This design was run with a modified .lib file in place of the original IHP SG13G2 PDK's. Gate delays, capacitances and power were changed (see the excerpt below), so these are not the results of the original IHP SG13G2. The PDK's .lef, .gds and wire RC files are unchanged.

<file path="src/rtl/dram_cmd_responder_if.sv">
// dram_cmd_responder_if: command/response bundle between DRAM controller and target model.
// Stat counters appear only when DRAM_RESP_STATS_EN is defined.
interface dram_cmd_responder_if #(
  parameter int NUM_BANKS = 4,
  parameter int ROW_W     = 16,
  parameter int COL_W     = 10
);
  logic                         cmd_valid;
  logic [1:0]                   cmd_op;
  logic                         cmd_we;
  logic [$clog2(NUM_BANKS)-1:0] cmd_bank;
  logic [ROW_W-1:0]             cmd_row;
  logic [COL_W-1:0]             cmd_col;
  logic                         rd_valid;
  logic [63:0]                  rd_data;
  logic                         rd_last;
  logic                         err_valid;
  logic [1:0]                   err_code;
`ifdef DRAM_RESP_STATS_EN
  logic [15:0] stat_rd, stat_wr, stat_err;
  modport master (output cmd_valid, cmd_op, cmd_we, cmd_bank, cmd_row, cmd_col,
                  input rd_valid, rd_data, rd_last, err_valid, err_code, stat_rd, stat_wr, stat_err);
  modport slave (input cmd_valid, cmd_op, cmd_we, cmd_bank, cmd_row, cmd_col,
                 output rd_valid, rd_data, rd_last, err_valid, err_code, stat_rd, stat_wr, stat_err);
`else
  modport master (output cmd_valid, cmd_op, cmd_we, cmd_bank, cmd_row, cmd_col,
                  input rd_valid, rd_data, rd_last, err_valid, err_code);
  modport slave (input cmd_valid, cmd_op, cmd_we, cmd_bank, cmd_row, cmd_col,
                 output rd_valid, rd_data, rd_last, err_valid, err_code);
`endif
endinterface

</file>
<file path="src/rtl/dram_cmd_responder.sv">
// dram_cmd_responder: DRAM target model tracking bank timing and returning read bursts.
// Define DRAM_RESP_STATS_EN to add saturating read/write/error counters.
module dram_cmd_responder #(
  parameter int NUM_BANKS = 4,
  parameter int ROW_W     = 16,
  parameter int COL_W     = 10,
  parameter int TRP       = 4,
  parameter int TRCD      = 4,
  parameter int TRAS      = 10,
  parameter int TCL       = 5,
  parameter int TCCD      = 4,
  parameter int BL        = 4
) (
  input logic clk,
  input logic rst_n,
  dram_cmd_responder_if.slave c
);
  localparam int BW = $clog2(NUM_BANKS);
  localparam int MT = TRAS > TRP ? (TRAS > TRCD ? (TRAS > TCCD ? TRAS : TCCD) : (TRCD > TCCD ? TRCD : TCCD))
                                 : (TRP > TRCD ? (TRP > TCCD ? TRP : TCCD) : (TRCD > TCCD ? TRCD : TCCD));
  localparam int CW = $clog2(MT + 1);
  localparam int RW = $clog2(BL + 1);
  typedef enum logic [1:0] {OP_NOP, OP_PRE, OP_ACT, OP_RDWR} op_t;
  logic             bank_open [NUM_BANKS];
  logic [15:0]      open_row  [NUM_BANKS];
  logic [CW-1:0]    rcd [NUM_BANKS];
  logic [CW-1:0]    ras [NUM_BANKS];
  logic [CW-1:0]    rp  [NUM_BANKS];
  logic [CW-1:0]    ccd;
  logic             dl_v [TCL];
  logic [63:0]      dl_d [TCL];
  logic [63:0]      beat;
  logic [RW-1:0]    rem;
  logic [BW-1:0]    b;
  logic [1:0]       code;
  logic             cmd, acc, rd_acc, st;
  always_comb begin
    b = c.cmd_bank;
    cmd = c.cmd_valid && c.cmd_op != OP_NOP;
    code = c.cmd_op == OP_ACT  ? (bank_open[b] ? 2'd1 : rp[b] != '0 ? 2'd2 : 2'd0)
         : c.cmd_op == OP_PRE  ? (bank_open[b] && ras[b] != '0 ? 2'd2 : 2'd0)
         : c.cmd_op == OP_RDWR ? (!bank_open[b] ? 2'd1 : (rcd[b] != '0 || ccd != '0) ? 2'd2 : 2'd0)
         : 2'd0;
    acc = cmd && code == 2'd0;
    rd_acc = acc && c.cmd_op == OP_RDWR && !c.cmd_we;
    st = dl_v[TCL-1];
  end
  // First beat comes straight from the delay line so back-to-back bursts abut without a gap.
  assign c.rd_valid = st || rem != '0;
  assign c.rd_data  = st ? dl_d[TCL-1] : beat;
  assign c.rd_last  = st ? (BL == 1) : rem == RW'(1);
  always_ff @(posedge clk) begin
    if (!rst_n) begin
      for (int i = 0; i < NUM_BANKS; i++) begin
        bank_open[i] <= 1'b0;
        open_row[i] <= '0;
        rcd[i] <= '0;
        ras[i] <= '0;
        rp[i] <= '0;
      end
      for (int i = 0; i < TCL; i++) begin
        dl_v[i] <= 1'b0;
        dl_d[i] <= '0;
      end
      ccd <= '0;
      beat <= '0;
      rem <= '0;
      c.err_valid <= 1'b0;
      c.err_code <= 2'd0;
    end else begin
      for (int i = 0; i < NUM_BANKS; i++) begin
        rcd[i] <= rcd[i] - CW'(rcd[i] != '0);
        ras[i] <= ras[i] - CW'(ras[i] != '0);
        rp[i] <= rp[i] - CW'(rp[i] != '0);
      end
      ccd <= ccd - CW'(ccd != '0);
      if (acc && c.cmd_op == OP_ACT) begin
        bank_open[b] <= 1'b1;
        open_row[b] <= 16'(c.cmd_row);
        rcd[b] <= CW'(TRCD - 1);
        ras[b] <= CW'(TRAS - 1);
      end
      if (acc && c.cmd_op == OP_PRE && bank_open[b]) begin
        bank_open[b] <= 1'b0;
        rp[b] <= CW'(TRP - 1);
      end
      if (acc && c.cmd_op == OP_RDWR) ccd <= CW'(TCCD - 1);
      dl_v[0] <= rd_acc;
      dl_d[0] <= {24'b0, 8'(b), open_row[b], 6'b0, 10'(c.cmd_col)};
      for (int i = 1; i < TCL; i++) begin
        dl_v[i] <= dl_v[i-1];
        dl_d[i] <= dl_d[i-1];
      end
      beat <= st ? dl_d[TCL-1] + 64'd1 : beat + 64'd1;
      rem <= st ? RW'(BL - 1) : rem - RW'(rem != '0);
      c.err_valid <= cmd && code != 2'd0;
      c.err_code <= cmd ? code : 2'd0;
    end
  end
`ifdef DRAM_RESP_STATS_EN
  always_ff @(posedge clk) begin
    if (!rst_n) begin
      c.stat_rd <= '0;
      c.stat_wr <= '0;
      c.stat_err <= '0;
    end else begin
      if (rd_acc && c.stat_rd != '1) c.stat_rd <= c.stat_rd + 16'd1;
      if (acc && c.cmd_op == OP_RDWR && c.cmd_we && c.stat_wr != '1) c.stat_wr <= c.stat_wr + 16'd1;
      if (cmd && !acc && c.stat_err != '1) c.stat_err <= c.stat_err + 16'd1;
    end
  end
`endif
endmodule

</file>
<file path="src/flat_wrapper.sv">
// flat-port wrapper written by rule: the top's interface ports become plain ports
module dram_cmd_responder_flat 
#(
  parameter int NUM_BANKS = 4,
  parameter int ROW_W     = 16,
  parameter int COL_W     = 10,
  parameter int TRP       = 4,
  parameter int TRCD      = 4,
  parameter int TRAS      = 10,
  parameter int TCL       = 5,
  parameter int TCCD      = 4,
  parameter int BL        = 4
)
  (clk, rst_n, c_cmd_valid, c_cmd_op, c_cmd_we, c_cmd_bank, c_cmd_row, c_cmd_col, c_rd_valid, c_rd_data, c_rd_last, c_err_valid, c_err_code);
  dram_cmd_responder_if #(.NUM_BANKS(NUM_BANKS), .ROW_W(ROW_W), .COL_W(COL_W)) c_i ();
  input logic clk;
  input logic rst_n;
  input wire logic [$bits(c_i.cmd_valid)-1:0] c_cmd_valid;
  input wire logic [$bits(c_i.cmd_op)-1:0] c_cmd_op;
  input wire logic [$bits(c_i.cmd_we)-1:0] c_cmd_we;
  input wire logic [$bits(c_i.cmd_bank)-1:0] c_cmd_bank;
  input wire logic [$bits(c_i.cmd_row)-1:0] c_cmd_row;
  input wire logic [$bits(c_i.cmd_col)-1:0] c_cmd_col;
  output wire logic [$bits(c_i.rd_valid)-1:0] c_rd_valid;
  output wire logic [$bits(c_i.rd_data)-1:0] c_rd_data;
  output wire logic [$bits(c_i.rd_last)-1:0] c_rd_last;
  output wire logic [$bits(c_i.err_valid)-1:0] c_err_valid;
  output wire logic [$bits(c_i.err_code)-1:0] c_err_code;
  assign c_i.cmd_valid = c_cmd_valid;
  assign c_i.cmd_op = c_cmd_op;
  assign c_i.cmd_we = c_cmd_we;
  assign c_i.cmd_bank = c_cmd_bank;
  assign c_i.cmd_row = c_cmd_row;
  assign c_i.cmd_col = c_cmd_col;
  assign c_rd_valid = c_i.rd_valid;
  assign c_rd_data = c_i.rd_data;
  assign c_rd_last = c_i.rd_last;
  assign c_err_valid = c_i.err_valid;
  assign c_err_code = c_i.err_code;
  dram_cmd_responder #(.NUM_BANKS(NUM_BANKS), .ROW_W(ROW_W), .COL_W(COL_W), .TRP(TRP), .TRCD(TRCD), .TRAS(TRAS), .TCL(TCL), .TCCD(TCCD), .BL(BL)) u_core (.clk(clk), .rst_n(rst_n), .c(c_i));
endmodule
</file>
<file path="config.mk">
export PLATFORM = ihp-sg13g2
export DESIGN_NAME = dram_cmd_responder_flat
export DESIGN_NICKNAME = d
export VERILOG_FILES = /design/src/rtl/dram_cmd_responder_if.sv /design/src/rtl/dram_cmd_responder.sv /design/src/flat_wrapper.sv
export SDC_FILE = /design/constraint.sdc
export NUM_CORES = 1
export LEC_CHECK = 0
export BUFFER_PORTS_ARGS = -buffer_cell sg13g2_buf_4
export CORE_MARGIN = 22
export CORE_UTILIZATION = 59
export DETAILED_ROUTE_END_ITERATION = 10
export LIB_FILES = /design/modified/sg13g2_stdcell_typ_1p20V_25C.lib
export PLACE_DENSITY = 0.9
export SYNTH_ARGS = -nofsm -noshare
export SYNTH_HDL_FRONTEND = slang
export SYNTH_SLANG_ARGS = --single-unit
</file>
<file path="constraint.sdc">
create_clock -name clk -period 2.6 [get_ports clk]
set_input_delay 0.13 -clock clk [delete_from_list [all_inputs] [get_ports clk]]
set_output_delay 0.13 -clock clk [all_outputs]
set_load 0.05 [all_outputs]
</file>
<file path="ihp-sg13g2_excerpts/config.mk">
# From ihp-sg13g2/config.mk (excerpt)
# A value set with ?= is a default, which the design's own settings replace.
export DONT_USE_CELLS += \
sg13g2_lgcp_1 \
sg13g2_sighold \
sg13g2_slgcp_1 \
sg13g2_dfrbp_2
export IO_PLACER_V ?= Metal2
export IO_PLACER_H ?= Metal3
export CORE_MARGIN ?= 17.5
export PLACE_DENSITY ?= 0.65
export MIN_ROUTING_LAYER    ?= Metal2
export MAX_ROUTING_LAYER    ?= Metal5
</file>
<file path="ihp-sg13g2_excerpts/tech.lef">
# From ihp-sg13g2/lef/sg13g2_tech.lef (excerpt)
LAYER Metal2
  TYPE ROUTING ;
  DIRECTION VERTICAL ;
  PITCH 0.48 ;
  WIDTH 0.20 ;
END Metal2
LAYER Metal3
  TYPE ROUTING ;
  DIRECTION HORIZONTAL ;
  PITCH 0.42 ;
  WIDTH 0.20 ;
END Metal3
LAYER Metal4
  TYPE ROUTING ;
  DIRECTION VERTICAL ;
  PITCH 0.48 ;
  WIDTH 0.20 ;
END Metal4
LAYER Metal5
  TYPE ROUTING ;
  DIRECTION HORIZONTAL ;
  PITCH 0.42 ;
  WIDTH 0.20 ;
END Metal5
# From ihp-sg13g2/lef/sg13g2_stdcell.lef (excerpt)
SITE CoreSite
  CLASS CORE ;
  SIZE 0.48 BY 3.78 ;
END CoreSite
</file>
<file path="ihp-sg13g2_excerpts/setRC.tcl">
# From ihp-sg13g2/setRC.tcl (excerpt)
# Resistance in kohm and capacitance in pF, per um of wire. Final timing uses extracted values instead.
set_layer_rc -layer Metal2 -resistance 2.53519E-03 -capacitance 1.69121E-04
set_layer_rc -layer Metal3 -resistance 1.54329E-03 -capacitance 1.82832E-04
set_layer_rc -layer Metal4 -resistance 6.31424E-04 -capacitance 1.66454E-04
set_layer_rc -layer Metal5 -resistance 6.84051E-04 -capacitance 8.57431E-05
set_wire_rc -signal -resistance 2.07259E-03 -capacitance 1.73072E-04
set_wire_rc -clock -resistance 2.48603E-03 -capacitance 1.44812E-04
</file>
<file path="ihp-sg13g2_excerpts/modified/cells.lib">
/* modified .lib: these are not the original PDK's values */
/* An excerpt, not the whole library; the values are the modified ones that the flow read. Cells:
   for some kinds of gate, the type with the most total area after synthesis of run 1. Some cells of
   the worst setup path after layout of run 1 are included. Some of that path's arcs have their
   delay table, with only the index points near the path's slews and loads. Of an arc's conditions,
   only those that set its delay on the path are kept. The other tables are samples, cut to their
   first index points. Other cells, attributes and tables are omitted. */
/* /design/modified/sg13g2_stdcell_typ_1p20V_25C.lib (modified) */
library (sg13g2_stdcell_typ_1p20V_25C) {
  delay_model : table_lookup;
  capacitive_load_unit (1,pf);
  leakage_power_unit : "1pW";
  time_unit : "1ns";
  voltage_unit : "1V";
  nom_voltage : 1.2;
  power_lut_template (POWER_7x7ds1) {
    variable_1 : input_transition_time;
    variable_2 : total_output_net_capacitance;
  }
  lu_table_template (TIMING_DELAY_7x7ds1) {
    variable_1 : input_net_transition;
    variable_2 : total_output_net_capacitance;
  }
  power_lut_template (passive_POWER_7x1ds1) {
    variable_1 : input_transition_time;
  }
  cell (sg13g2_a21oi_1) {
    area : 9.072;
    cell_leakage_power : 56.0937;
    pin (Y) {
      direction : "output";
      function : "!((A1*A2)+B1)";
      max_capacitance : 0.3;
    }
    pin (A1) {
      direction : "input";
      capacitance : 0.00379754;
    }
    pin (A2) {
      direction : "input";
      capacitance : 0.00384236;
    }
    pin (B1) {
      direction : "input";
      capacitance : 0.00362665;
    }
  }
  cell (sg13g2_a221oi_1) {
    area : 14.5152;
    pin (Y) {
      direction : "output";
      function : "!((A1*A2)+(B1*B2)+C1)";
      max_capacitance : 0.3;
      timing () {
        related_pin : "B1";
        timing_sense : negative_unate;
        timing_type : combinational;
        when : "(A1 * !A2 * B2 * !C1)";
        cell_rise (TIMING_DELAY_7x7ds1) {
          index_1 ("0.0966, 0.174");
          index_2 ("0.001, 0.0234");
          values ( \
            "0.1856, 0.495444", \
            "0.215211, 0.534914" \
          );
        }
      }
    }
    pin (A1) {
      direction : "input";
      capacitance : 0.00373785;
    }
    pin (A2) {
      direction : "input";
      capacitance : 0.00378311;
    }
    pin (B1) {
      direction : "input";
      capacitance : 0.00368491;
    }
    pin (B2) {
      direction : "input";
      capacitance : 0.00380594;
    }
    pin (C1) {
      direction : "input";
      capacitance : 0.00359843;
    }
  }
  cell (sg13g2_and2_1) {
    area : 9.072;
    cell_leakage_power : 115.592;
    pin (X) {
      direction : "output";
      function : "(A*B)";
      max_capacitance : 0.3;
      timing () {
        related_pin : "A";
        timing_sense : positive_unate;
        timing_type : combinational;
        cell_rise (TIMING_DELAY_7x7ds1) {
          index_1 ("0.0186, 0.0966");
          index_2 ("0.001, 0.0234");
          values ( \
            "0.0696124, 0.141836", \
            "0.103412, 0.176657" \
          );
        }
      }
      internal_power () {
        related_pin : "B";
        rise_power (POWER_7x7ds1) {
          index_1 ("0.0186, 0.0966, 0.174");
          index_2 ("0.001, 0.0234");
          values ( \
            "0.00778735, 0.00818844", \
            "0.00754167, 0.00790071", \
            "0.00749691, 0.0077962" \
          );
        }
      }
    }
    pin (A) {
      direction : "input";
      capacitance : 0.00226288;
    }
    pin (B) {
      direction : "input";
      capacitance : 0.00225715;
    }
  }
  cell (sg13g2_buf_1) {
    area : 7.2576;
    cell_leakage_power : 90.4599;
    pin (X) {
      direction : "output";
      function : "A";
      max_capacitance : 0.3;
    }
    pin (A) {
      direction : "input";
      capacitance : 0.00269343;
    }
  }
  cell (sg13g2_buf_2) {
    area : 9.072;
    pin (X) {
      direction : "output";
      function : "A";
      max_capacitance : 0.6;
      timing () {
        related_pin : "A";
        timing_sense : positive_unate;
        timing_type : combinational;
        cell_rise (TIMING_DELAY_7x7ds1) {
          index_1 ("0.174, 0.3294, 0.6408");
          index_2 ("0.001, 0.0468");
          values ( \
            "0.143634, 0.232323", \
            "0.186406, 0.280255", \
            "0.245143, 0.351054" \
          );
        }
      }
    }
    pin (A) {
      direction : "input";
      capacitance : 0.00311692;
    }
  }
  cell (sg13g2_dfrbpq_1) {
    area : 48.9888;
    cell_leakage_power : 250.153;
    pin (Q) {
      direction : "output";
      function : "IQ";
      max_capacitance : 0.3;
    }
    pin (CLK) {
      direction : "input";
      capacitance : 0.00274198;
      internal_power () {
        rise_power (passive_POWER_7x1ds1) {
          index_1 ("0.0186, 0.0966");
          values ( \
            "0.0107154, 0.0103407" \
          );
        }
      }
    }
    pin (D) {
      direction : "input";
      capacitance : 0.00140542;
    }
    pin (RESET_B) {
      direction : "input";
      capacitance : 0.00503579;
    }
    ff (IQ,IQN) {
      clear : "RESET_B'";
      clocked_on : "CLK";
      next_state : "D";
    }
  }
  cell (sg13g2_dfrbpq_2) {
    area : 50.8032;
    pin (Q) {
      direction : "output";
      function : "IQ";
      max_capacitance : 0.6;
      timing () {
        related_pin : "CLK";
        timing_sense : non_unate;
        timing_type : rising_edge;
        cell_rise (TIMING_DELAY_7x7ds1) {
          index_1 ("0.0186, 0.0966");
          index_2 ("0.0468, 0.078");
          values ( \
            "0.330158, 0.39027", \
            "0.381963, 0.442029" \
          );
        }
      }
    }
    pin (CLK) {
      direction : "input";
      capacitance : 0.00275127;
    }
    pin (D) {
      direction : "input";
      capacitance : 0.00140905;
    }
    pin (RESET_B) {
      direction : "input";
      capacitance : 0.00507941;
    }
    ff (IQ,IQN) {
      clear : "RESET_B'";
      clocked_on : "CLK";
      next_state : "D";
    }
  }
  cell (sg13g2_inv_1) {
    area : 5.4432;
    cell_leakage_power : 34.0217;
    pin (Y) {
      direction : "output";
      function : "!(A)";
      max_capacitance : 0.3;
      timing () {
        related_pin : "A";
        timing_sense : negative_unate;
        timing_type : combinational;
        cell_rise (TIMING_DELAY_7x7ds1) {
          index_1 ("0.0186, 0.0966");
          index_2 ("0.001, 0.0234");
          values ( \
            "0.0205647, 0.0848969", \
            "0.0398334, 0.127379" \
          );
        }
      }
    }
    pin (A) {
      direction : "input";
      capacitance : 0.0029248;
    }
  }
  cell (sg13g2_mux2_1) {
    area : 18.144;
    cell_leakage_power : 150.267;
    pin (X) {
      direction : "output";
      function : "(!S*A0)+(S*A1)";
      max_capacitance : 0.3;
      timing () {
        related_pin : "S";
        timing_sense : positive_unate;
        timing_type : combinational;
        when : "(!A0 * A1)";
        cell_rise (TIMING_DELAY_7x7ds1) {
          index_1 ("0.0186, 0.0966");
          index_2 ("0.001, 0.0234, 0.039");
          values ( \
            "0.0930037, 0.172675, 0.222914", \
            "0.130426, 0.210777, 0.261141" \
          );
        }
      }
    }
    pin (A0) {
      direction : "input";
      capacitance : 0.00342008;
    }
    pin (A1) {
      direction : "input";
      capacitance : 0.00354807;
    }
    pin (S) {
      direction : "input";
      capacitance : 0.00621188;
    }
  }
  cell (sg13g2_nand3_1) {
    area : 9.072;
    cell_leakage_power : 46.2079;
    pin (Y) {
      direction : "output";
      function : "!(A*B*C)";
      max_capacitance : 0.3;
    }
    pin (A) {
      direction : "input";
      capacitance : 0.0024766;
    }
    pin (B) {
      direction : "input";
      capacitance : 0.00258816;
    }
    pin (C) {
      direction : "input";
      capacitance : 0.00256209;
    }
  }
  cell (sg13g2_nand4_1) {
    area : 10.8864;
    pin (Y) {
      direction : "output";
      function : "!(A*B*C*D)";
      max_capacitance : 0.3;
      timing () {
        related_pin : "D";
        timing_sense : negative_unate;
        timing_type : combinational;
        cell_fall (TIMING_DELAY_7x7ds1) {
          index_1 ("0.0186, 0.0966, 0.174");
          index_2 ("0.001, 0.0234, 0.039");
          values ( \
            "0.0945702, 0.297415, 0.43712", \
            "0.124025, 0.330583, 0.4707", \
            "0.14421, 0.357317, 0.498048" \
          );
        }
      }
    }
    pin (A) {
      direction : "input";
      capacitance : 0.00246909;
    }
    pin (B) {
      direction : "input";
      capacitance : 0.00258889;
    }
    pin (C) {
      direction : "input";
      capacitance : 0.002605;
    }
    pin (D) {
      direction : "input";
      capacitance : 0.00257943;
    }
  }
  cell (sg13g2_nor2_1) {
    area : 7.2576;
    cell_leakage_power : 55.5587;
    pin (Y) {
      direction : "output";
      function : "!(A+B)";
      max_capacitance : 0.3;
    }
    pin (A) {
      direction : "input";
      capacitance : 0.0031319;
    }
    pin (B) {
      direction : "input";
      capacitance : 0.00300663;
    }
  }
  cell (sg13g2_nor2b_1) {
    area : 9.072;
    pin (Y) {
      direction : "output";
      function : "!(A+!B_N)";
      max_capacitance : 0.3;
      timing () {
        related_pin : "B_N";
        timing_sense : positive_unate;
        timing_type : combinational;
        cell_rise (TIMING_DELAY_7x7ds1) {
          index_1 ("0.0966, 0.174");
          index_2 ("0.001, 0.0234");
          values ( \
            "0.125461, 0.282012", \
            "0.151117, 0.307884" \
          );
        }
      }
    }
    pin (A) {
      direction : "input";
      capacitance : 0.00301118;
    }
    pin (B_N) {
      direction : "input";
      capacitance : 0.00233391;
    }
  }
  cell (sg13g2_o21ai_1) {
    area : 9.072;
    cell_leakage_power : 102.578;
    pin (Y) {
      direction : "output";
      function : "!((A1+A2)*B1)";
      max_capacitance : 0.3;
      timing () {
        related_pin : "A1";
        timing_sense : negative_unate;
        timing_type : combinational;
        cell_rise (TIMING_DELAY_7x7ds1) {
          index_1 ("0.0186, 0.0966, 0.174");
          index_2 ("0.001, 0.0234, 0.039");
          values ( \
            "0.0755309, 0.252699, 0.374012", \
            "0.107744, 0.289316, 0.410949", \
            "0.128689, 0.320654, 0.442733" \
          );
        }
      }
      internal_power () {
        related_pin : "B1";
        rise_power (POWER_7x7ds1) {
          index_1 ("0.0186, 0.0966, 0.174");
          index_2 ("0.001, 0.0234, 0.039");
          values ( \
            "0.00191602, 0.00249704, 0.00248842", \
            "0.0017425, 0.00223001, 0.0022741", \
            "0.00191025, 0.00206635, 0.00222062" \
          );
        }
      }
    }
    pin (A1) {
      direction : "input";
      capacitance : 0.00306811;
    }
    pin (A2) {
      direction : "input";
      capacitance : 0.00303995;
    }
    pin (B1) {
      direction : "input";
      capacitance : 0.00292076;
    }
  }
  cell (sg13g2_or2_1) {
    area : 9.072;
    cell_leakage_power : 63.1923;
    pin (X) {
      direction : "output";
      function : "(A+B)";
      max_capacitance : 0.3;
      timing () {
        related_pin : "A";
        timing_sense : positive_unate;
        timing_type : combinational;
        cell_rise (TIMING_DELAY_7x7ds1) {
          index_1 ("0.0186, 0.0966");
          index_2 ("0.001, 0.0234");
          values ( \
            "0.0772224, 0.167607", \
            "0.128137, 0.219238" \
          );
        }
      }
    }
    pin (A) {
      direction : "input";
      capacitance : 0.00214781;
    }
    pin (B) {
      direction : "input";
      capacitance : 0.00199849;
    }
  }
  cell (sg13g2_tiehi) {
    area : 7.2576;
    cell_leakage_power : 33.0977;
    pin (L_HI) {
      direction : "output";
      function : "1";
    }
  }
  cell (sg13g2_xnor2_1) {
    area : 14.5152;
    cell_leakage_power : 118.808;
    pin (Y) {
      direction : "output";
      function : "!(A^B)";
      max_capacitance : 0.3;
      timing () {
        related_pin : "A";
        timing_sense : non_unate;
        timing_type : combinational;
        cell_rise (TIMING_DELAY_7x7ds1) {
          index_1 ("0.0186, 0.0966");
          index_2 ("0.001, 0.0234");
          values ( \
            "0.0641874, 0.21997", \
            "0.0966866, 0.257928" \
          );
        }
      }
    }
    pin (A) {
      direction : "input";
      capacitance : 0.0053407;
    }
    pin (B) {
      direction : "input";
      capacitance : 0.00483389;
    }
  }
}
</file>
Results with the modified .lib:
# Use of the excerpt's cells after synthesis of run 1
[synth_cell_usage]
columns = ["lib_cell", "n", "total_area_um2"]
rows = [
  ["dfrbpq_1", 335, 16411.2],
  ["and2_1", 184, 1669.2],
  ["o21ai_1", 113, 1025.1],
  ["mux2_1", 49, 889.1],
  ["nand3_1", 83, 753.0],
  ["nor2_1", 86, 624.2],
  ["buf_1", 79, 573.4],
  ["nor2b_1", 42, 381.0],
  ["xnor2_1", 26, 377.4],
  ["nand4_1", 34, 370.1],
  ["a21oi_1", 40, 362.9],
  ["inv_1", 49, 266.7],
  ["buf_2", 15, 136.1],
  ["or2_1", 11, 99.8],
  ["a221oi_1", 3, 43.5],
  ["tiehi", 1, 7.3],
  ["other types (20)", 246, 3127.8],
  ["total", 1396, 27117.8],
]

# Cell delays on the worst setup path of the routed design of run 1
# With extracted wires. A load is pins plus wire; the timer also models wire resistance, so a delay can differ from the table's value at that load.
[layout_path_start]
kind = "reg2reg"
launch_clock_arrival_ns = 0.4225
[layout_arcs]
columns = ["lib_cell", "arc", "edges", "wire_delay_in_ns", "input_transition_ns", "output_load_pF", "arc_delay_ns", "t_out_ns"]
rows = [
  ["dfrbpq_2", "CLK to Q", "rise to rise", 0.0000, 0.0329, 0.0512, 0.3478, 0.7703],
  ["buf_8", "A to X", "rise to rise", 0.0007, 0.1530, 0.0520, 0.1612, 0.9323],
  ["buf_4", "A to X", "rise to rise", 0.0002, 0.0523, 0.0310, 0.1384, 1.0708],
  ["mux2_1", "S to X", "rise to rise", 0.0006, 0.0574, 0.0252, 0.1972, 1.2686],
  ["nor2b_1", "B_N to Y", "rise to rise", 0.0002, 0.1284, 0.0055, 0.1672, 1.4360],
  ["nand4_1", "D to Y", "rise to fall", 0.0000, 0.1032, 0.0142, 0.2480, 1.6842],
  ["nor3_2", "A to Y", "fall to rise", 0.0002, 0.2149, 0.0241, 0.2678, 1.9521],
  ["buf_2", "A to X", "rise to rise", 0.0007, 0.2539, 0.0398, 0.2425, 2.1953],
  ["nand3_1", "C to Y", "rise to fall", 0.0007, 0.1148, 0.0106, 0.1687, 2.3648],
  ["a221oi_1", "B1 to Y", "fall to rise", 0.0001, 0.1296, 0.0024, 0.2181, 2.5830],
]
[layout_capture]
t_arrival_ns = 2.5830
required_ns = 2.8139
path_slack_ns = 0.2309

Results with the modified .lib:
==> flow_summary_export.csv, run 1 <==
group,metric,value,unit
setup_path,r2r_cells,9,
clocking,cts_buffer_depth,3,
clocking,cts_root_buf,"buf_8",
power,leakagePower,585.6,nW
power,power.internal,10.61,mW
detailed_routing,drt-total-wl,46500,µm
yosys,yosysMostFrequentCell,"dfrbpq_1",
global_routing,grt_pass1_wl,74340,µm
setup_path,path_depth,9,
yosys,syn_avg_cell_area,19.43,µm²
clocking,htreeDepth,3,
power,switching_share,0.1420,
finish,fill_cells,1742,
power,pwr-share-comb,0.028,
clocking,cts_tree,"built",
die,die_w,258.4,µm
status,status,"complete, no violations",
detailed_routing,drt_iter0_drc,635,
setup_path,path_buf_inv,3,
job,max-cap-violations,0,
power,power_frac_clock,0.420,
sta,finalSetupViolations,0,
place,routabilityCongestion,0.4964,
global_routing,grt_max_degree,9,
die,ios,103,
global_routing,grt_overflow_total,0,
global_routing,grt_pass1_vias,11170,
setup_path,worstSetupPathType,"flop to flop",
setup_path,cp_top_family,"simple AND/OR/NAND/NOR gates",
setup_path,cp_max_fo,8,
detailed_routing,dr.pass1.iters,5,
yosys,yosys.area.top_type,"dfrbpq_1",
finish,drive_gt1_frac,0.09082,
setup_path,crit_required,2.81,ns
die,chipHeight,258.4,µm
yosys,synth_cells,1396,
setup_path,end_kind,"flop",
place,dp_hpwl,34020,µm
yosys,ys_seq_area_frac,0.6052,
detailed_routing,drt-wirelength-per-cell,23.86,µm
global_routing,antenna_found_initial,0,
setup_path,cp_data_arrival_time,2.58,ns
yosys,synth_compound_area_frac,0.05713,
hold_path,hold_class,"input pin to flop",
die,start_util,0.5984,
die,row_count,56,
sta,post-route-min-period,2.369,ns
sta,skew,0.01302,ns
finish,final_area,34000,µm²
sta,finalHoldViolCount,0,
yosys,yosys-top-cells-area,"dfrbpq_1 (61%), and2_1 (6.2%), o21ai_1 (3.8%)",
die,die_area,66770,µm²
die,taps,0,
yosys,synth-simple-area-share,0.2177,
sta,drv_fanout,0,
yosys,yosysWarningCount,3,
place,placed_area,31080,µm²
detailed_routing,ant_nets,0,
global_routing,grt_usage,0.09241,
sta,tightest_slew,0.5726,ns
yosys,synthMuxAreaShare,0.05881,
finish,fin_nets,1978,
clocking,clk_pin_slew,0.03,ns
setup_path,path_cells,"buf_8 -> buf_4 -> mux2_1 -> nor2b_1 -> nand4_1 -> nor3_2 -> buf_2 -> nand3_1 -> a221oi_1",
power,ir_drop,8.117,mV
detailed_routing,drc,0,
clocking,clk_latency,0.43,ns
detailed_routing,via_count,11080,
power,p_switching,1.757,mW
sta,finalMaxSlewViolations,0,
yosys,ys_types,36,
detailed_routing,routed_via_density,5.682,
power,pwr-share-seq,0.552,
clocking,cts_sinks,335,
setup_path,worst_path_max_delay_cell,"dfrbpq_2",
power,power_density,363.8,nW/µm²
place,portBuffers,102,
sta,slew_headroom,0.7716,
finish,num_antenna_cells,0,
setup_path,startpoint_type,"flop",
yosys,netlist_area,27120,µm²
sta,period_share,0.9112,
yosys,ys_ff_latch,335,
yosys,synthFlopType,"dfrbpq_1",
hold_path,hold_depth,3,
yosys,synth_comb_area_leader,"simple AND/OR/NAND/NOR gates",
sta,fmax,0.4221,GHz
setup_path,slowest_delay,0.35,ns
yosys,synth_top_area_share,0.6052,
yosys,synth_xor_area_frac,0.01659,
sta,final.setup.tns,0,ns
sta,rsz0062_at_grt,"false",
clocking,cts_buffers,51,
die,core_area,45320,µm²
yosys,synth_common_cells,"dfrbpq_1 (335), and2_1 (184), o21ai_1 (113)",
finish,area_delta_synth_final,25.36,%
## worst paths after layout
| kind | start | endpoint | slack [ns] |
|---|---|---|---|
| hold / removal | c_cmd_op[0] | u_core.c.err_code[1] | 0.06 |
| setup reg to reg | u_core.dl_v[0][4] | u_core.beat[32] | 0.23 |
| setup / recovery | u_core.dl_v[0][4] | u_core.beat[32] | 0.23 |
| hold reg to reg | u_core.dl_d[0][224] | u_core.dl_d[0][288] | 0.34 |
## kinds of logic (layout without fill, tap and decap cells)
group,count (synthesis),after routing
other cells,1,335
simple gates,644,644
mux,68,68
flops,335,335
xor+xnor,31,31
buf+inv,151,370
compound gates,166,166
## registers in the layout, summed over array words and instances (netlist names)
signal,cells
u_core.bank_open,4
u_core.beat,64
u_core.c.err_code,2
u_core.c.err_valid,1
u_core.ccd,4
u_core.dl_d,140
u_core.dl_v,5
u_core.open_row,64
u_core.ras,16
u_core.rcd,16
u_core.rem,3
u_core.rp,16
## placed cells by master, fill, tap and decap left out, drive strengths merged
master,count
nor3,49
nand2,58
a22oi,5
nand3,83
dlygate4sd3,30
nand4,34
nor2,86
and4,5
and2,184
nor2b,42
nor4,26
a21oi,40
tiehi,335
o21ai,113
a21o,5
and3,12
xnor2,26
or4,5
a221oi,3
mux4,18
xor2,5
dfrbpq,335
or3,7
buf,290
nand3b,18
or2,11
nand2b,24
inv,50
mux2,50
## worst reg2reg max path: cells and delay by family, from the launching register on
| kind | cells | stage delay [ns] |
|---|---|---|
| and+or+nand+nor | 4 | 0.86 |
| muxes | 1 | 0.20 |
| AOI/OAI and AO/OA | 1 | 0.22 |
| buffers and inverters | 3 | 0.54 |
| DFF | 1 | 0.35 |
## per-stage QoR
step	std cells	util	setup WS, ns	power, mW	hold slack, ns
global route	1949	0.7502	0.07667	12.62	0.04972
CTS	1945	0.7494	0.02296	12.40	0.05302
detailed placement	1857	0.6857	0.1170	7.196	0.3201
finish	1949	0.7502	0.2309	12.37	0.06090
floorplan	1730	-	0.1581	7.100	0.2072
global placement	1857	0.6857	0.2945	7.186	0.3182
## final cells by class
cell class                      count  area [µm²]  area share
Clock buffer                       57        2390     0.07029
Clock inverter                      1       5.443   0.0001601
Inverter                           49       266.7    0.007845
Multi-Input combinational cell    909        9497      0.2793
Sequential cell                   335       16410      0.4828
Tie cell                          335        2431     0.07152
Timing Repair Buffer              263        2994     0.08806
## timing repair
action	CTS	global route
setup endpoints to repair	0	12
gates resized for setup	0	3
hold buffers	30	0
endpoints found under the hold margin	74	0
setup buffers	0	4
## routing by layer
layer / track usage / part of all wire / wire (µm)
Metal2: 0.2581 / 0.58 / 26810
Metal3: 0.1241 / 0.38 / 17820
Metal4: 0.002771 / 0.040 / 1868
Metal5: 0 / 0.000065 / 3
## power by group through the flow
| stage | clock [mW] | sequential, mW | combinational, mW |
|---|---|---|---|
| 2_1_floorplan | 0 | 6.89 | 0.205 |
| 3_3_place_gp | 0 | 6.90 | 0.290 |
| 3_5_place_dp | 0 | 6.90 | 0.298 |
| 4_1_cts | 5.24 | 6.83 | 0.334 |
| 5_1_grt | 5.41 | 6.83 | 0.382 |
| 6_report | 5.19 | 6.83 | 0.349 |
(Power assumes the default switching activity.)
==> run 2, diff against run 1 <==
- BUFFER_PORTS_ARGS: -buffer_cell sg13g2_buf_4 -> not set
- CORE_UTILIZATION: 59 -> 62
- DONT_BUFFER_PORTS: not set -> 1
- HOLD_SLACK_MARGIN: not set -> 0.03
- PLACE_DENSITY: 0.9 -> 0.91
Results with the modified .lib:
==> flow_summary_export.csv, run 2 (synthesized netlist as in run 1, its figures left out) <==
group,metric,value,unit
global_routing,grt_usage,0.1138,
detailed_routing,dr.pass1.iters,5,
sta,finalSetupViolations,0,
clocking,htreeDepth,3,
setup_path,cp_max_fo,8,
sta,period_share,0.9900,
status,violations,"hold timing",
detailed_routing,drt-wirelength-per-cell,28.92,µm
power,power.internal,10.61,mW
clocking,clk_latency,0.45,ns
clocking,cts_buffers,51,
die,row_count,55,
power,switching_share,0.1457,
sta,tightest_slew,0.6372,ns
finish,fin_nets,2048,
power,power_frac_clock,0.423,
setup_path,r2r_cells,9,
power,p_switching,1.810,mW
sta,fmax,0.3885,GHz
die,core_area,43410,µm²
setup_path,worst_path_max_delay_cell,"dlygate4sd3_1",
finish,num_antenna_cells,0,
global_routing,grt_pass1_wl,86490,µm
finish,reg.largest.list,"u_core.dl_d (140), u_core.beat (64), u_core.open_row (64)",
finish,largest_reg_flops,140,
sta,finalMaxSlewViolations,0,
place,dp_hpwl,31230,µm
finish,area_delta_synth_final,30.16,%
finish,multi_input_area,9547,µm²
detailed_routing,routed_via_density,6.161,
finish,ff_latch_area,16410,µm²
detailed_routing,drt_iter0_drc,1153,
setup_path,ff2ff_setup_slack,0.03,ns
setup_path,startpoint_type,"flop",
sta,drv_fanout,0,
place,routabilityCongestion,0.5389,
power,ir_drop,6.181,mV
die,die_area,64080,µm²
setup_path,cp_data_arrival_time,2.85,ns
detailed_routing,dr_wl_metal3,20690,µm
finish,drive_gt1_frac,0.04160,
die,taps,0,
hold_path,hold_depth,2,
setup_path,worstSetupPathType,"flop to flop",
detailed_routing,wl_metal2,32260,µm
place,portBuffers,0,
power,power_density,351.9,nW/µm²
sta,final.setup.tns,0,ns
hold_path,hold_path.startpoint,"rst_n",
die,die_w,253.1,µm
power,leakagePower,507.2,nW
detailed_routing,drc,0,
job,max-cap-violations,0,
power,pwr-share-seq,0.550,
setup_path,slowest_delay,0.47,ns
clocking,cts_root_buf,"buf_8",
setup_path,crit_top_cell,"nand3_1",
setup_path,end_kind,"flop",
detailed_routing,ant_nets,0,
sta,holdWs,-0.06984,ns
die,chipHeight,253.1,µm
detailed_routing,drt-total-wl,58400,µm
global_routing,grt_max_degree,177,
clocking,cts_buffer_depth,3,
setup_path,path_buf_inv,3,
finish,layout_commonest_cell,"tiehi",
setup_path,r2r-end,"u_core.open_row[0][1]",
detailed_routing,via_count,12440,
global_routing,grt_pass1_vias,11810,
die,start_util,0.6247,
sta,finalHoldViolCount,27,
detailed_routing,dr_wl_metal4,5396,µm
die,ios,103,
sta,slew_headroom,0.7459,
setup_path,reg2reg_from,"u_core.rp[1][2]",
finish,utilization,0.8131,
clocking,cts_tree,"built",
power,pwr-share-comb,0.027,
finish,top_register,"u_core.dl_d",
clocking,clk_pin_slew,0.03,ns
finish,final_cell_mix,"tiehi (335), dfrbpq_1 (334), dlygate4sd3_1 (193)",
global_routing,antenna_found_initial,0,
power,power,12.42,mW
setup_path,path_cells,"nor4_2 -> a22oi_1 -> nand3_1 -> nand4_1 -> buf_2 -> buf_1 -> nand3_1 -> o21ai_1 -> dlygate4sd3_1",
sta,post-route-min-period,2.574,ns
status,status,"complete, but fails checks",
sta,skew,0.01841,ns
setup_path,cp_top_family,"buffers and inverters",
clocking,cts_sinks,335,
setup_path,crit_required,2.88,ns
finish,fill_cells,1399,
hold_path,hold_class,"input pin to flop",
hold_path,min_to,"u_core.rcd[1][3]",
global_routing,grt_overflow_total,0,
==> run 2: cell count changes in the layout (fill, tap and decap cells not counted), sizes merged <==
cell         delta
buf            -93
dlygate4sd3   +163
==> run 2: worst max path at each step <==
stage                 startpoint                    end  depth (start not counted)
2_1_floorplan  u_core.dl_v[0][4]        u_core.beat[53]                         10
3_3_place_gp   u_core.dl_v[0][4]        u_core.beat[51]                          8
3_5_place_dp   u_core.dl_v[0][4]        u_core.beat[32]                          9
4_1_cts        u_core.dl_v[0][4]        u_core.beat[53]                          8
5_1_grt          u_core.rp[1][2]  u_core.open_row[0][1]                          9
6_report         u_core.rp[1][2]  u_core.open_row[0][1]                          9
==> run 2: routing by layer <==
| metal | global-route usage | share of wire | vias up |
|---|---|---|---|
| Metal2 | 0.3291 | 0.55 | 5724 |
| Metal3 | 0.1396 | 0.35 | 766 |
| Metal5 | 0 | 0.00091 | - |
| Metal1 | - | - | 5939 |
| Metal4 | 0.009548 | 0.092 | 11 |
==> run 2: repair_timing <==
action / CTS / global route
endpoints found under the hold margin: 247 / 0
pin swaps: 4 / 9
setup endpoints to repair: 15 / 79
gates resized for setup: 4 / 11
hold buffers: 193 / 0
setup buffers: 1 / 10
==> run 2: power groups by stage <==
stage,sequential [mW],combinational (mW),clock [mW]
4_1_cts,6.83,0.294,5.25
3_3_place_gp,6.90,0.180,0
3_5_place_dp,6.90,0.184,0
6_report,6.83,0.332,5.26
2_1_floorplan,6.89,0.205,0
5_1_grt,6.83,0.359,5.47
==> run 2: final cells by class <==
type,count,share of cell area
Timing Repair Buffer,333,0.1202
Tie cell,335,0.06888
Inverter,49,0.007556
Multi-Input combinational cell,909,0.2705
Sequential cell,335,0.4650
Clock buffer,57,0.06770
Clock inverter,1,0.0001542
==> run 2: stage by stage <==
stage	hold WS, ns	cells	cell area (µm²)	worst slack [ns]
6_report	-0.06984	2019	35300	0.02602
5_1_grt	0.03846	2019	35300	-0.03466
4_1_cts	0.03333	1995	35050	0.007933
3_5_place_dp	0.2271	1743	29470	-0.09403
3_3_place_gp	0.2297	1742	29460	0.2302
2_1_floorplan	0.2072	1730	29540	0.1581
==> run 3, diff against run 2 <==
- CORE_ASPECT_RATIO: not set -> 1.75
- CTS_CLUSTER_SIZE: not set -> 5
- RECOVER_POWER: not set -> 25
Results with the modified .lib:
==> flow_summary_export.csv, run 3 (synthesized netlist as in run 1, its figures left out) <==
group,metric,value,unit
status,status,"complete, but fails checks",
status,violations,"fanout limit, setup timing",
die,chipHeight,320.7,µm
setup_path,cp_max_fo,7,
setup_path,worstSetupPathType,"flop to flop",
clocking,cts_buffer_depth,3,
sta,finalHoldViolCount,0,
power,power_density,432.5,nW/µm²
sta,post-route-min-period,2.790,ns
place,dp_hpwl,30330,µm
global_routing,grt_pass1_vias,12740,
hold_path,hold_class,"input pin to flop",
global_routing,grt_pass1_wl,102000,µm
detailed_routing,routed_via_density,6.992,
finish,drive_gt1_frac,0.07119,
detailed_routing,drt-total-wl,80660,µm
clocking,cts_root_buf,"buf_8",
sta,period_share,1.073,
die,core_area,43580,µm²
clocking,clk_pin_slew,0.03,ns
setup_path,cp_data_arrival_time,3.14,ns
power,ir_drop,6.567,mV
sta,finalSetupViolations,42,
global_routing,antenna_found_initial,1,
finish,final_cell_mix,"tiehi (335), dfrbpq_1 (327), dlygate4sd3_1 (212)",
sta,fmax,0.3585,GHz
finish,fill_cells,1070,
sta,setup_slack,-0.1896,ns
finish,top_register,"u_core.dl_d",
sta,skew,0.01552,ns
sta,slew_headroom,0.7477,
global_routing,grt_usage,0.1397,
finish,layout_commonest_cell,"tiehi",
hold_path,hold_depth,4,
finish,largest_reg_flops,140,
clocking,htreeDepth,4,
sta,final.setup.tns,-3.395,ns
die,die_area,64800,µm²
setup_path,worst_path_max_delay_cell,"dlygate4sd3_1",
finish,fin_nets,2116,
die,die_w,202.1,µm
sta,tightest_slew,0.6325,ns
clocking,clk_latency,0.56,ns
power,leakagePower,497.4,nW
place,portBuffers,0,
finish,reg.largest.list,"u_core.dl_d (140), u_core.beat (64), u_core.open_row (64)",
setup_path,crit_required,2.95,ns
detailed_routing,drt_iter0_drc,1675,
setup_path,r2r_cells,10,
detailed_routing,ant_nets,0,
sta,drv_fanout,1,
clocking,cts_buffers,84,
detailed_routing,drc,0,
detailed_routing,drt-wirelength-per-cell,38.54,µm
die,row_count,73,
setup_path,path_cells,"nor2_1 -> a22oi_1 -> nand3_1 -> buf_1 -> nand4_1 -> buf_4 -> buf_1 -> nand3_1 -> dlygate4sd3_1 -> o21ai_1",
die,taps,0,
place,routabilityCongestion,0.5191,
finish,utilization,0.8675,
job,max-cap-violations,0,
global_routing,grt_overflow_total,0,
finish,num_antenna_cells,0,
setup_path,slowest_delay,0.53,ns
clocking,cts_tree,"built",
die,ios,103,
detailed_routing,via_count,14630,
die,start_util,0.6223,
clocking,cts_sinks,335,
setup_path,startpoint_type,"flop",
sta,finalMaxSlewViolations,0,
global_routing,grt_max_degree,178,
setup_path,end_kind,"flop",
finish,area_delta_synth_final,39.40,%
detailed_routing,dr.pass1.iters,5,
-- run 3: cell count changes in the layout (fill, tap and decap cells not counted), sizes merged --
cell	before	now
dlygate4sd3	193	212
buf	197	253
inv	50	49
-- run 3: path summary, 6_finish.rpt --
| kind | from | to | slack, ns |
|---|---|---|---|
| min | rst_n | u_core.bank_open[3] | 0.12 |
| max reg2reg | u_core.rp[0][1] | u_core.open_row[0][15] | -0.19 |
| min reg2reg | u_core.dl_d[0][210] | u_core.dl_d[0][274] | 0.34 |
| max | u_core.rp[0][1] | u_core.open_row[0][15] | -0.19 |
-- run 3: layout make-up --
type | instances | area, µm² | area share
clock buffer | 97 | 4378 | 0.1158
sequential | 335 | 16430 | 0.4345
tie | 335 | 2431 | 0.06431
multi-input combinational | 909 | 9551 | 0.2527
inverter | 49 | 266.7 | 0.007055
timing repair buffer | 368 | 4750 | 0.1257
-- run 3: critical path: cells and delay by family (launching register included) --
kind	cells	cell delay [ns]
compound gates	2	0.33
buf+inv	4	1.17
flops	1	0.33
simple gates	4	0.77
-- run 3: report_power, final --
group          total (mW)  switching (mW)  internal, mW
Sequential           6.85          0.0239          6.82
Combinational       0.397           0.221         0.175
Clock                9.11            2.39          6.72
Total                16.3            2.63          13.7
-- run 3: what timing repair did --
item,in CTS,in global routing
setup buffers,2,23
hold endpoints to repair,285,4
gates resized for setup,2,31
pin swaps,2,16
hold buffers,213,3
endpoints found under the setup margin,10,103
-- run 3: stage by stage --
stage | power (mW) | std cells | area [µm²] | hold slack (ns) | setup slack, ns
after detailed placement | 7.085 | 1740 | 29480 | 0.2418 | 0.07630
after global routing | 16.57 | 2093 | 37800 | 0.08107 | -0.2168
after floorplan | 7.100 | 1730 | 29540 | 0.2072 | 0.1581
after CTS | 16.03 | 2052 | 37360 | 0.04464 | 0.0003102
final | 16.35 | 2093 | 37800 | 0.1152 | -0.1896
after global placement | 7.079 | 1740 | 29480 | 0.2392 | 0.1874
-- run 3: routing by layer --
layer	wire, µm	vias up	track usage
Metal1	-	6087	-
Metal2	38730	6895	0.4091
Metal3	26130	1581	0.1562
Metal5	350	-	0
Metal4	15460	71	0.02836
